<file path="src/rtl/uart_pkg.sv">
// Shared UART definitions: receiver state encoding, frame width and a clog2
// helper usable for counter sizing on both the rx and tx sides.
package uart_pkg;

   localparam int UART_DATA_BITS = 8;

   typedef enum logic [2:0] {
      IDLE   = 3'd0,
      START  = 3'd1,
      DATA   = 3'd2,
      PARITY = 3'd3,
      STOP   = 3'd4,
      BREAK  = 3'd5
   } uart_state_t;

   function automatic int uart_clog2(input int value);
      int r_bits;
      int r_rem;
      r_bits = 0;
      r_rem  = value - 1;
      while (r_rem > 0) begin
         r_bits++;
         r_rem = r_rem >> 1;
      end
      return r_bits;
   endfunction

endpackage

</file>
<file path="src/rtl/uart_sync2.sv">
// Two-flop synchroniser for the asynchronous serial line; resets to the idle
// (high) level so a reset never looks like a start bit.
module uart_sync2 (
   input  logic clk,
   input  logic rst,
   input  logic d,
   output logic q
);

   logic r_meta;
   logic r_q;

   always_ff @(posedge clk or posedge rst) begin
      if (rst) begin
         r_meta <= 1'b1;
         r_q    <= 1'b1;
      end else begin
         r_meta <= d;
         r_q    <= r_meta;
      end
   end

   assign q = r_q;

endmodule

</file>
<file path="src/rtl/uart_rx.sv">
// 8N1 UART receiver with mid-bit sampling, framing-error strobe and break hold-off.
// Define UART_RX_PARITY_EN for 8E1 frames and the rx_parity_err output.
//
// state  | meaning
// IDLE   | line idle, waiting for a low synchronised sample
// START  | confirm start bit at its middle, else reject as glitch
// DATA   | sample 8 data bits at mid-bit, LSB first
// PARITY | sample even-parity bit (parity build only)
// STOP   | sample stop bit; high -> byte out, low -> framing error
// BREAK  | line held low after a bad stop bit; wait for it to go high
module uart_rx
   import uart_pkg::*;
#(
   parameter int CLK_FREQ  = 50000000,
   parameter int BAUD_RATE = 9600
) (
   input  logic                      clk,
   input  logic                      rst,
   input  logic                      rx_in,
   output logic [UART_DATA_BITS-1:0] rx_data,
   output logic                      rx_valid,
   output logic                      rx_frame_err,
`ifdef UART_RX_PARITY_EN
   output logic                      rx_parity_err,
`endif
   output logic                      rx_busy
);

   localparam int CLKS_PER_BIT = CLK_FREQ / BAUD_RATE;
   localparam int CNT_W        = uart_clog2(CLKS_PER_BIT);

   localparam logic [CNT_W-1:0] HALF_CNT = CNT_W'(CLKS_PER_BIT / 2 - 1);
   localparam logic [CNT_W-1:0] LAST_CNT = CNT_W'(CLKS_PER_BIT - 1);
   localparam logic [2:0]       LAST_BIT = 3'(UART_DATA_BITS - 1);

   logic                      w_rx_s;

   uart_state_t               r_state;
   uart_state_t               w_state_nxt;
   logic [CNT_W-1:0]          r_cnt;
   logic [CNT_W-1:0]          w_cnt_nxt;
   logic [2:0]                r_bit_idx;
   logic [2:0]                w_bit_idx_nxt;
   logic [UART_DATA_BITS-1:0] r_shift;
   logic [UART_DATA_BITS-1:0] w_shift_nxt;
   logic [UART_DATA_BITS-1:0] r_data;
   logic [UART_DATA_BITS-1:0] w_data_nxt;
   logic                      r_valid;
   logic                      w_valid_nxt;
   logic                      r_ferr;
   logic                      w_ferr_nxt;
`ifdef UART_RX_PARITY_EN
   logic                      r_par_bad;
   logic                      w_par_bad_nxt;
   logic                      r_perr;
   logic                      w_perr_nxt;
`endif

   uart_sync2 u_sync (
      .clk (clk),
      .rst (rst),
      .d   (rx_in),
      .q   (w_rx_s)
   );

   always_ff @(posedge clk or posedge rst) begin
      if (rst) begin
         r_state   <= IDLE;
         r_cnt     <= '0;
         r_bit_idx <= '0;
         r_shift   <= '0;
         r_data    <= '0;
         r_valid   <= 1'b0;
         r_ferr    <= 1'b0;
`ifdef UART_RX_PARITY_EN
         r_par_bad <= 1'b0;
         r_perr    <= 1'b0;
`endif
      end else begin
         r_state   <= w_state_nxt;
         r_cnt     <= w_cnt_nxt;
         r_bit_idx <= w_bit_idx_nxt;
         r_shift   <= w_shift_nxt;
         r_data    <= w_data_nxt;
         r_valid   <= w_valid_nxt;
         r_ferr    <= w_ferr_nxt;
`ifdef UART_RX_PARITY_EN
         r_par_bad <= w_par_bad_nxt;
         r_perr    <= w_perr_nxt;
`endif
      end
   end

   always_comb begin
      w_state_nxt   = r_state;
      w_cnt_nxt     = r_cnt + CNT_W'(1);
      w_bit_idx_nxt = r_bit_idx;
      w_shift_nxt   = r_shift;
      w_data_nxt    = r_data;
      w_valid_nxt   = 1'b0;
      w_ferr_nxt    = 1'b0;
`ifdef UART_RX_PARITY_EN
      w_par_bad_nxt = r_par_bad;
      w_perr_nxt    = 1'b0;
`endif
      case (r_state)
         IDLE: begin
            w_cnt_nxt = '0;
            if (!w_rx_s) begin
               w_state_nxt = START;
            end
         end
         START: begin
            if (r_cnt == HALF_CNT) begin
               w_cnt_nxt     = '0;
               w_bit_idx_nxt = '0;
               w_state_nxt   = w_rx_s ? IDLE : DATA;
            end
         end
         DATA: begin
            if (r_cnt == LAST_CNT) begin
               w_cnt_nxt     = '0;
               w_shift_nxt   = {w_rx_s, r_shift[UART_DATA_BITS-1:1]};
               w_bit_idx_nxt = r_bit_idx + 3'd1;
               if (r_bit_idx == LAST_BIT) begin
`ifdef UART_RX_PARITY_EN
                  w_state_nxt = PARITY;
`else
                  w_state_nxt = STOP;
`endif
               end
            end
         end
`ifdef UART_RX_PARITY_EN
         PARITY: begin
            if (r_cnt == LAST_CNT) begin
               w_cnt_nxt     = '0;
               w_par_bad_nxt = (^r_shift) ^ w_rx_s;
               w_state_nxt   = STOP;
            end
         end
`endif
         STOP: begin
            // IDLE is re-entered at mid-stop so a following start edge is not missed
            if (r_cnt == LAST_CNT) begin
               w_cnt_nxt = '0;
               if (w_rx_s) begin
                  w_data_nxt  = r_shift;
                  w_valid_nxt = 1'b1;
`ifdef UART_RX_PARITY_EN
                  w_perr_nxt  = r_par_bad;
`endif
                  w_state_nxt = IDLE;
               end else begin
                  w_ferr_nxt  = 1'b1;
                  w_state_nxt = BREAK;
               end
            end
         end
         BREAK: begin
            w_cnt_nxt = '0;
            if (w_rx_s) begin
               w_state_nxt = IDLE;
            end
         end
         default: begin
            w_cnt_nxt   = '0;
            w_state_nxt = IDLE;
         end
      endcase
   end

   assign rx_data      = r_data;
   assign rx_valid     = r_valid;
   assign rx_frame_err = r_ferr;
   assign rx_busy      = (r_state != IDLE);
`ifdef UART_RX_PARITY_EN
   assign rx_parity_err = r_perr;
`endif

endmodule

</file>
<file path="config.mk">
export PLATFORM = ihp-sg13g2
export DESIGN_NAME = uart_rx
export DESIGN_NICKNAME = d
export VERILOG_FILES = /design/src/rtl/uart_pkg.sv /design/src/rtl/uart_sync2.sv /design/src/rtl/uart_rx.sv
export SDC_FILE = /design/constraint.sdc
export NUM_CORES = 1
export LEC_CHECK = 0
export BUFFER_PORTS_ARGS = -buffer_cell sg13g2_buf_2
export CORE_AREA = 25 25 107 130
export CTS_CLUSTER_SIZE = 7
export DETAILED_ROUTE_END_ITERATION = 16
export DIE_AREA = 0 0 132 155
export GPL_TIMING_DRIVEN = 0
export PLACE_DENSITY = 0.56
export SETUP_SLACK_MARGIN = 0.15
export SKIP_LAST_GASP = 1
export SYNTH_ARGS = -nofsm -noshare
export SYNTH_HDL_FRONTEND = slang
export SYNTH_SLANG_ARGS = --single-unit
</file>
<file path="constraint.sdc">
create_clock -name clk -period 1.4 [get_ports clk]
set_input_delay 0.07 -clock clk [delete_from_list [all_inputs] [get_ports clk]]
set_output_delay 0.07 -clock clk [all_outputs]
set_load 0.05 [all_outputs]
</file>
Word level (Yosys, flattened, before mapping)
Cells that the tools add are included.
- add/sub/neg operators: 2
- equality and inequality tests: 13
- multiplexer cells: 21
- reductions and logical operators: 8
- operators by type and width (operator ; count):
    two-way mux 3 bit ; 9
    two-way mux 13 bit ; 2
    case mux 13 bit (2 select lines) ; 1
    case mux 3 bit (5 select lines) ; 1
    adder 13 x 1 -> 13 bit, second input constant ; 1
    equality test 13 x 12 -> 1 bit, second input constant ; 1
    equality test 13 bit, second input constant ; 1
    != test 2 bit, second input constant ; 5
    equality test 3 bit, second input constant ; 3
    two-way mux 1 bit ; 6
    case mux 3 bit (2 select lines) ; 1
    AND reduction 3 bit ; 2
    AND reduction 6 bit ; 1
    adder 3 x 1 -> 3 bit, second input constant ; 1
    equality test 3 x 1 -> 1 bit, second input constant ; 1
    equality test 3 x 2 -> 1 bit, second input constant ; 1
    logical NOT 3 bit ; 1
    nonzero test 3 bit ; 1
    two-way mux 2 bit ; 1
    != test 2 x 1 -> 1 bit, second input constant ; 1
    AND reduction 2 bit ; 1
    nonzero test 2 bit ; 1
    OR reduction 2 bit ; 1
- register bits after elaboration: 39
- input port bits: 3
- output and inout port bits: 11
- logic and storage cells: 53

Depth between registers and ports, before layout
Gate-level depths: netlist of run 1.
- word-level depth: 4
- depth in mapped cells: 6

By module
A second synthesis of run 1 with hierarchy kept.
- cell total of the unflattened synthesis: 165
- area total of the unflattened synthesis: 3242.3 um2
- modules (own cells, without submodules) (module ; times used ; cells an instance ; area each (um2)):
    uart_rx ; 1 ; 160 ; 3122.5
    uart_sync2 ; 1 ; 5 ; 119.8

Worst setup path after synthesis of run 1
OpenSTA, ideal clock, no wires.
- path kind: register to register
- from: reg r_cnt[3]
- to: reg r_shift[1]
- library setup time: 118 ps
- arrival time: 963 ps
- data required time: 1282 ps
- path slack: 319 ps
- cell stages (with the launch flop): 6
- buffers on the path: 1
- period minus slack after synthesis: 1081 ps
- cells stage by stage: dfrbpq_1 or2_2 nor4_2 nand3_1 buf_4 mux2_1
- longest elaborated chain between the ends: 2
- RTL lines (element ; RTL line ; source):
    start: declaration ; uart_rx.sv:40 ; logic [CNT_W-1:0] r_cnt;
    start signal: assignment ; uart_rx.sv:81 ; r_cnt <= w_cnt_nxt;
    equality test 13 bit ; uart_rx.sv:121 ; if (r_cnt == LAST_CNT) begin
    AND reduction 2 bit (no source line) ; - ;
    end signal: assignment ; uart_rx.sv:83 ; r_shift <= w_shift_nxt;
    end: declaration ; uart_rx.sv:44 ; logic [UART_DATA_BITS-1:0] r_shift;
No other way between the ends.
A chain may end at the register's enable or synchronous reset.

Worst setup path after layout of run 1
- from: reg r_cnt[3]
- to: reg r_data[1], in the netlist rx_data[1]
- longest elaborated chain between the ends: 2
- RTL lines (element ; RTL line ; source):
    equality test 13 bit ; uart_rx.sv:145 ; if (r_cnt == LAST_CNT) begin
    AND reduction 3 bit (no source line) ; - ;
    end signal: assignment ; uart_rx.sv:84 ; r_data <= w_data_nxt;
    end: declaration ; uart_rx.sv:46 ; logic [UART_DATA_BITS-1:0] r_data;
No other way between the ends.

==> out/metrics.cfg, run 1 <==
[run_status]
status = finished clean

[floorplanning]
coreArea_sq_um = 8280
rows = 27
die_width_um = 132
tap_cells = 0
fp.dieH_um = 155
initial_core_util = 0.387
pin_count = 14
die-area_sq_um = 20500

[timing]
setup_violations = 0
max_freq_mhz = 840
drv_fanout = 0
min_period_over_period = 0.850
slew-limit-headroom = 0.906
finalMaxSlewViolations = 0
worst_slew_pin_slew_ns = 0.235
rsz0062_at_grt = false
skew_ns = 0.00540
hold_viol = 0
post-route-min-period_ns = 1.19

[drt]
wirelength_um = 4770
vias = 1216
vias_per_cell = 6.11
drc_errors = 0
wl_per_cell_um = 24.0
ant_nets = 0
dr.pass1.iters = 4
wl_metal3_um = 1960
drt-metal2-wl_um = 2770
dr_wl_metal4_um = 39
drtIter0Drc = 68

[setup_path]
endpoint_kind = flop
critPathKind = reg -> reg
r2r_start = r_cnt[3]
r2r-end = rx_data[1]
critPathRequiredTime_ns = 1.51
rr_worst_depth = 6
worstSetupStartpointType = flop
critPathMaxFanout = 8
r2r_setup_slack_ns = 0.21
cp.arrival_ns = 1.30

[clocking]
clock_sinks = 39
cts_buffer_depth = 2
cts_tree = built
root_buffer = buf_4
clkTransAtPathRegs_ns = 0.04
htree_levels = 3
cts_buffers = 9
worstSkewPairLatency_ns = 0.23

[worst_hold_path]
hp-class = reg -> reg
worstHoldEndpoint = u_sync.q
whs_path_depth = 0
hold_start = u_sync.r_meta

[grt]
grt_max_degree = 9
grt.busiest_layer = Metal2
grt_util_metal4 = 0
grt_pass1_wl_um = 7970
metal2_usage = 0.0932
grt_pass1_vias = 1321
antenna_found_initial = 0
globalRoutemetal3Util = 0.0521
grt.total_usage = 0.0351
overflow = 0

[logic_synthesis]
netlist_area_sq_um = 3200
ys_warn_count = 1
synth_cells = 159
synth_seq_area_share = 0.596
syn_avg_cell_area_sq_um = 20.2
netlist-cell-type-count = 27
ys_seq_elements = 39
syn_nets = 162

[placement]
globalplace.congestion = 0.478
port_buffers = 13
hpwl_um = 3550

[pwr]
power.internal_mw = 1.97
seq_power_share = 0.725
p_comb_frac = 0.076
finalPower_mw = 2.37
ir_worst_vdd_v = 0.00523
p_clk_frac = 0.200
p_per_area_nw_per_um2 = 650
switching_share = 0.169
leakage_nw = 308
p_sw_uw = 401

[finish]
area_growth_pct = 13.7
drive_gt1_frac = 0.201
regArea_sq_um = 1920
utilization = 0.440
fill_cells = 490
fin_nets = 203
multi_input_area_sq_um = 1270
n_antenna_cell = 0

[run]
max_cap_viol_count = 0

## power groups by stage
stage / registers, mW / logic [mW] / clock network, mW
floorplan: 1.71 / 0.122 / 0
global placement: 1.73 / 0.140 / 0
detailed placement: 1.73 / 0.148 / 0
CTS: 1.71 / 0.153 / 0.491
global route: 1.73 / 0.208 / 0.529
finish: 1.72 / 0.179 / 0.472
## critical path, cell delays in order, from the launching register on
cell and delay [ns]:
dfrbpq_2 0.19, or2_2 0.14, nor4_2 0.22, nand2_2 0.12, or3_1 0.15, buf_4 0.11
mux2_1 0.14
## per-layer routing
layer / vias to the layer above / share of wire
Metal1: 664 / -
Metal2: 546 / 0.58
Metal3: 6 / 0.41
Metal4: 0 / 0.0082
Metal5: - / 0
## cell usage after synthesis, drive strengths merged
cell type | instances | share of area
nor2b | 1 | 0.0028
a21oi | 7 | 0.020
nor3 | 4 | 0.011
nand2b | 7 | 0.020
nor4 | 3 | 0.014
or4 | 1 | 0.0045
xnor2 | 7 | 0.032
and3 | 1 | 0.0040
dfrbpq | 39 | 0.60
buf | 2 | 0.0091
or3 | 1 | 0.0040
xor2 | 6 | 0.027
and2 | 2 | 0.0057
or2 | 3 | 0.0091
nand3 | 9 | 0.025
mux2 | 15 | 0.086
nand2 | 13 | 0.031
nor2 | 19 | 0.043
o21ai | 7 | 0.020
and4 | 2 | 0.0091
inv | 4 | 0.0068
a22oi | 1 | 0.0034
nand4 | 5 | 0.017
## sequential cells by signal, indices dropped and copies added (netlist names)
signal and flops:
u_sync.q 1, r_shift 8, r_state 3, rx_data 8, u_sync.r_meta 1, rx_frame_err 1
r_bit_idx 3, r_cnt 13, rx_valid 1
## cell usage in the layout (no fill, tap or decap), types with 4 or more instances in the layout
master	netlist	final
dfrbpq_2	0	4
inv_1	4	5
nand3_1	9	9
dfrbpq_1	39	35
buf_2	0	14
xnor2_1	7	7
xor2_1	6	6
buf_1	0	14
mux2_1	13	13
nor2_1	19	17
o21ai_1	7	7
nand4_1	5	5
a21oi_1	7	6
buf_4	2	11
nand2_1	12	11
nor3_1	4	4
nand2b_1	7	7
## layout make-up
cell class / instances / area share
sequential: 39 / 0.526
multi-input combinational: 114 / 0.349
timing repair buffer: 30 / 0.0737
clock inverter: 1 / 0.00149
buffer: 2 / 0.00797
clock buffer: 9 / 0.0359
inverter: 4 / 0.00598
## worst max-delay path by stage
stage / depth (start not counted) / end / startpoint
finish: 6 / rx_data[1] / r_cnt[3]
global route: 6 / rx_data[1] / r_cnt[3]
CTS: 6 / r_shift[0] / r_cnt[8]
detailed placement: 6 / r_shift[0] / r_cnt[8]
global placement: 2 / r_cnt[10] / rst
floorplan: 5 / r_shift[1] / r_cnt[3]
## logic make-up (layout without fill, tap and decap cells)
family          after synthesis  in the layout  synth area share
simple gates                 71             71             0.200
flops                        39             39             0.596
compound gates               15             15            0.0430
mux                          15             15            0.0861
xor+xnor                     13             13            0.0589
buf+inv                       6             46            0.0159
## per-stage QoR
step	area (sq um)	TNS, ns	hold slack, ns	setup WS [ns]	cells
after CTS	3560	0	0.197	0.143	193
after global routing	3640	0	0.199	0.150	199
after detailed placement	3390	-0.125	0.179	-0.0307	181
after floorplan	3200	0	0.121	0.319	159
final	3640	0	0.196	0.210	199
after global placement	3320	0	0.180	0.130	172
## what timing repair did
action	in CTS	in global routing
hold endpoints to repair	1	0
gates resized for setup	3	10
hold buffers	1	0
setup endpoints to repair	10	24
setup buffers	1	6
pin swaps	2	4
(Power assumes the default switching activity.)
==> run 2: changes to the inputs <==
--- a/config.mk
+++ b/config.mk
@@ -5,13 +5,14 @@
 export SDC_FILE = /design/constraint.sdc
 export NUM_CORES = 1
 export LEC_CHECK = 0
+export ABC_AREA = 1
 export BUFFER_PORTS_ARGS = -buffer_cell sg13g2_buf_2
-export CORE_AREA = 25 25 107 130
+export CORE_AREA = 25 25 106 129
 export CTS_CLUSTER_SIZE = 7
 export DETAILED_ROUTE_END_ITERATION = 16
-export DIE_AREA = 0 0 132 155
+export DIE_AREA = 0 0 131 154
 export GPL_TIMING_DRIVEN = 0
-export PLACE_DENSITY = 0.56
+export PLACE_DENSITY = 0.57
 export SETUP_SLACK_MARGIN = 0.15
 export SKIP_LAST_GASP = 1
 export SYNTH_ARGS = -nofsm -noshare
==> run 2 against run 1 <==
Against the previous run:
- clock skew decreased by 0.0010 ns
- die area decreased by 1.4%
- register-to-register slack got worse by 0.06 ns
- cell area increased by 8.6%
- global-route usage increased by 0.42 points
- power increased by 13%
- clock power increased by 3%
- routed wire length increased by 14%
- largest cell class unchanged
- via count increased by 21%
- worst setup slack got worse by 0.061 ns
==> out/metrics.cfg, run 2 <==
[finish]
top_register = r_cnt
largest_reg_flops = 13
layout_common_cells = dfrbpq_1 (36), buf_1 (34), inv_1 (30), nand2_1 (27), o21ai_1 (21)
fin_nets = 264
n_antenna_cell = 0
fill_cells = 492
area_growth_pct = 24.6
utilization = 0.483
layout_commonest_cell = dfrbpq_1
drive_gt1_frac = 0.231

[grt]
grt.total_usage = 0.0392
overflow = 0
grt_pass1_vias = 1443
grt_max_degree = 9
antenna_found_initial = 0
grt_pass1_wl_um = 8640

[logic_synthesis]
synth_area_leaders = dfrbpq_1 (60%), nand2_1 (6.6%), o21ai_1 (6.0%), inv_1 (5.3%), nor2_1 (3.9%)
synth_cells = 192
netlist-cell-type-count = 24
syn_avg_cell_area_sq_um = 16.5
synth_seq_area_share = 0.602
syn_nets = 195
ys_top_cells_by_count = dfrbpq_1 (39), inv_1 (31), nand2_1 (29)
synth.most_common_cell = dfrbpq_1
ys_warn_count = 1
ys_seq_elements = 39
synth_top_area_share = 0.602
yosys.area.top_type = dfrbpq_1
netlist_area_sq_um = 3170
yosys_most_used_dff = dfrbpq_1

[clocking]
htree_levels = 3
root_buffer = buf_4
clkTransAtPathRegs_ns = 0.04
cts_buffer_depth = 2
worstSkewPairLatency_ns = 0.23
cts_buffers = 9
cts_tree = built
clock_sinks = 39

[floorplanning]
die_width_um = 131
coreArea_sq_um = 8180
die-area_sq_um = 20200
pin_count = 14
rows = 27
fp.dieH_um = 154
initial_core_util = 0.388
tap_cells = 0

[timing]
drv_fanout = 0
worst_slew_pin_slew_ns = 0.297
setup_violations = 0
hold_ws_ns = 0.196
skew_ns = 0.00440
slew-limit-headroom = 0.881
timing.final.ws_setup_ns = 0.149
max_freq_mhz = 799
finalMaxSlewViolations = 0
rsz0062_at_grt = true
min_period_over_period = 0.894
hold_viol = 0
post-route-min-period_ns = 1.25

[pwr]
finalPower_mw = 2.67
ir_worst_vdd_v = 0.00802
leakage_nw = 281
p_comb_frac = 0.202
p_sw_uw = 639
switching_share = 0.239
p_clk_frac = 0.182
power.internal_mw = 2.03
p_per_area_nw_per_um2 = 676
seq_power_share = 0.616

[placement]
place_ws_ns = -0.123
hpwl_um = 3600
port_buffers = 13
globalplace.congestion = 0.450

[drt]
wirelength_um = 5420
vias = 1475
wl_per_cell_um = 20.8
dr.pass1.iters = 4
vias_per_cell = 5.67
ant_nets = 0
drc_errors = 0
drtIter0Drc = 96

[run_status]
status = finished clean

[worst_hold_path]
whs_path_depth = 0
worstHoldEndpoint = u_sync.q
hp-class = reg -> reg
hold_start = u_sync.r_meta

[setup_path]
crit_start = r_cnt[0]
worstSetupStartpointType = flop
endpoint_kind = flop
critPathKind = reg -> reg
cp.arrival_ns = 1.36
r2r-end = r_state[2]
critPathMaxFanout = 6
rr_worst_depth = 9
r2r_setup_slack_ns = 0.15
critPathRequiredTime_ns = 1.51
r2r_start = r_cnt[0]

[run]
max_cap_viol_count = 0

## run 2: worst max path at each step
stage                 end  cells after the start  slack, ns
5_1_grt        r_state[0]                      9       0.07
3_3_place_gp   rx_data[7]                      7       0.01
6_report       r_state[2]                      9       0.15
3_5_place_dp   rx_data[7]                      8      -0.12
2_1_floorplan   r_cnt[12]                      7       0.24
4_1_cts        r_state[2]                     10       0.14
## run 2: final cells by class
cell class	count	area (sq um)	area share
clock buffers	9	131	0.0330
flip-flops and latches	39	1920	0.484
plain buffers	2	47.2	0.0119
inverters	32	180	0.0454
repair buffers	58	548	0.139
clock inverters	1	5.44	0.00138
multi-input cells	119	1130	0.285
## run 2: cell families after synthesis
group / synth area share
AO/OA/AOI/OAI: 0.0812
XOR/XNOR: 0.00457
buffers and inverters: 0.0612
flip-flops: 0.602
AND/OR/NAND/NOR: 0.245
multiplexers: 0.00572
## run 2: per-layer routing
layer / vias to the layer above / wire (um) / global-route usage / share of wire
Metal5: - / 0 / 0 / 0
Metal4: 0 / 41 / 0.00250 / 0.0076
Metal1: 795 / - / - / -
Metal3: 14 / 2240 / 0.0600 / 0.41
Metal2: 666 / 3140 / 0.0994 / 0.58
## run 2: what timing repair did
action                                  4_1_cts  5_1_grt
setup buffers                                19       17
endpoints found under the setup margin       28       32
cloned                                        0        0
gates resized for setup                       8       25
pin swaps                                     8       16
endpoints found under the hold margin         1        0
hold buffers                                  1        0
## run 2: power by group through the flow
stage | registers (mW) | logic (mW) | clock network (mW)
3_5_place_dp | 1.66 | 0.420 | 0
3_3_place_gp | 1.67 | 0.413 | 0
2_1_floorplan | 1.65 | 0.316 | 0
6_report | 1.65 | 0.540 | 0.485
4_1_cts | 1.65 | 0.469 | 0.499
5_1_grt | 1.65 | 0.596 | 0.544
## run 2: worst max-delay path, cell delays in order (launching register included)
cell	delay (ns)
dfrbpq_2	0.19
buf_1	0.10
nand2_1	0.09
nor4_2	0.15
nand3_1	0.17
nand2_1	0.09
nand2_2	0.07
nor2_2	0.12
buf_1	0.10
o21ai_1	0.06
## run 2: metrics by stage
step | instance area, sq um | TNS [ns] | instances
2_1_floorplan | 3170 | 0 | 192
3_3_place_gp | 3290 | 0 | 205
3_5_place_dp | 3350 | -1.13 | 213
4_1_cts | 3670 | 0 | 243
5_1_grt | 3960 | 0 | 260
6_report | 3960 | 0 | 260
==> run 3: changes to the inputs <==
--- a/config.mk
+++ b/config.mk
@@ -12,7 +12,7 @@
 export DETAILED_ROUTE_END_ITERATION = 16
 export DIE_AREA = 0 0 131 154
 export GPL_TIMING_DRIVEN = 0
-export PLACE_DENSITY = 0.57
+export PLACE_DENSITY = 0.66
 export SETUP_SLACK_MARGIN = 0.15
 export SKIP_LAST_GASP = 1
 export SYNTH_ARGS = -nofsm -noshare
==> run 3 against run 2 <==
Against the previous run:
- count of clock-buffer cells in the layout is the same
- sequential power is essentially flat
- non-clock buffer count is the same
- via count grew 1.4%
- die area is the same
- power grew 1.6%
- combinational power grew 7.2%
- routed wire length shrank 1.4%
- final cell count is the same
- flip-flop and latch count is the same
- register-to-register slack gained 0.02 ns
- global-route usage shrank 0.064 points
- largest power group unchanged
- highest routed layer is now Metal5
==> out/metrics.cfg, run 3 (synthesized netlist as in run 2, its figures left out) <==
[run_status]
status = finished clean

[pwr]
ir_worst_vdd_v = 0.00548
p_per_area_nw_per_um2 = 695
leakage_nw = 283
finalPower_mw = 2.72

[finish]
drive_gt1_frac = 0.246
layout_common_cells = buf_1 (35), dfrbpq_1 (33), inv_1 (28), nand2_1 (26), o21ai_1 (21)
layout_commonest_cell = buf_1
n_antenna_cell = 0
top_register = r_cnt
largest_reg_flops = 13
fin_nets = 264
area_growth_pct = 23.0

[timing]
setup_violations = 0
min_period_over_period = 0.877
hold_viol = 0
timing.final.ws_setup_ns = 0.172
worst_slew_pin_slew_ns = 0.366
post-route-min-period_ns = 1.23
drv_fanout = 0
max_freq_mhz = 814
skew_ns = 0.00528
finalMaxSlewViolations = 0
rsz0062_at_grt = true
slew-limit-headroom = 0.854
fin_tns_setup_ns = 0

[clocking]
cts_tree = built
cts_buffer_depth = 2
root_buffer = buf_4
cts_buffers = 9
htree_levels = 3
clock_sinks = 39
clkTransAtPathRegs_ns = 0.04
worstSkewPairLatency_ns = 0.23

[placement]
globalplace.congestion = 0.464
hpwl_um = 3470
port_buffers = 13
place_ws_ns = -0.110

[worst_hold_path]
hp-class = in -> async

[drt]
vias_per_cell = 5.75
drc_errors = 0
wirelength_um = 5340
dr.pass1.iters = 4
ant_nets = 0
drtIter0Drc = 148
wl_per_cell_um = 20.5
vias = 1495

[setup_path]
critPathMaxFanout = 5
critPathRequiredTime_ns = 1.52
worstSetupStartpointType = flop
critPathKind = reg -> reg
rr_worst_depth = 8
r2r_setup_slack_ns = 0.17
r2r_start = r_cnt[2]
r2r-end = r_cnt[12]
crit_start = r_cnt[2]
endpoint_kind = flop
cp.arrival_ns = 1.34

[grt]
antenna_found_initial = 0
grt_pass1_vias = 1384
grt.total_usage = 0.0386
grt_max_degree = 9
overflow = 0
grt_pass1_wl_um = 8460

[floorplanning]
fp.dieH_um = 154
tap_cells = 0
initial_core_util = 0.388
pin_count = 14
rows = 27
die-area_sq_um = 20200
coreArea_sq_um = 8180
die_width_um = 131

[run]
max_cap_viol_count = 0

run 3: per-stage QoR:
stage	hold WS, ns	cell area, sq um	utilization	cells
after floorplan	0.121	3170	-	192
after global placement	0.179	3290	0.402	205
after detailed placement	0.179	3360	0.410	214
after CTS	0.179	3690	0.451	245
after global routing	0.180	3900	0.477	260
final	0.165	3900	0.477	260
run 3: worst max-delay path, cell delays in order, from the launching register on:
cell	delay, ns
dfrbpq_2	0.20
nand3_1	0.12
buf_2	0.11
nor3_2	0.08
nand4_1	0.15
nor3_2	0.17
nand3_1	0.15
nand2b_2	0.05
nor2b_2	0.09
run 3: worst max path at each step:
stage                       to  slack [ns]  cells after the start
floorplan            r_cnt[12]        0.24                      7
global placement    rx_data[7]        0.04                      7
detailed placement  rx_data[5]       -0.11                      8
CTS                  r_cnt[12]        0.15                      8
global route         r_cnt[12]        0.07                      8
finish               r_cnt[12]        0.17                      8
run 3: power breakdown:
part / internal [mW] / switching (mW) / total (mW)
registers: 1.61 / 0.0437 / 1.66
clock network: 0.237 / 0.241 / 0.478
logic: 0.228 / 0.351 / 0.579
total: 2.08 / 0.636 / 2.72
run 3: area by class of cell:
type	count	area, sq um
sequential	39	1920
multi-input combinational	119	1130
buffer	2	32.7
timing repair buffer	58	504
fill	489	4280
inverter	32	183
clock inverter	1	5.44
clock buffer	9	131
run 3: layer usage:
layer	wire length (um)	part of all wire	track usage	up-vias
Metal1	-	-	-	787
Metal2	2900	0.54	0.105	665
Metal3	2110	0.40	0.0533	41
Metal4	322	0.060	0.00227	2
Metal5	2	0.00037	0	-
run 3: what timing repair did:
| item | 4_1_cts | 5_1_grt |
|---|---|---|
| pin swaps | 9 | 16 |
| gates resized for setup | 10 | 22 |
| endpoints found under the setup margin | 26 | 29 |
| hold endpoints to repair | 1 | 0 |
| hold buffers | 1 | 0 |
| setup buffers | 20 | 15 |
| cloned | 0 | 0 |
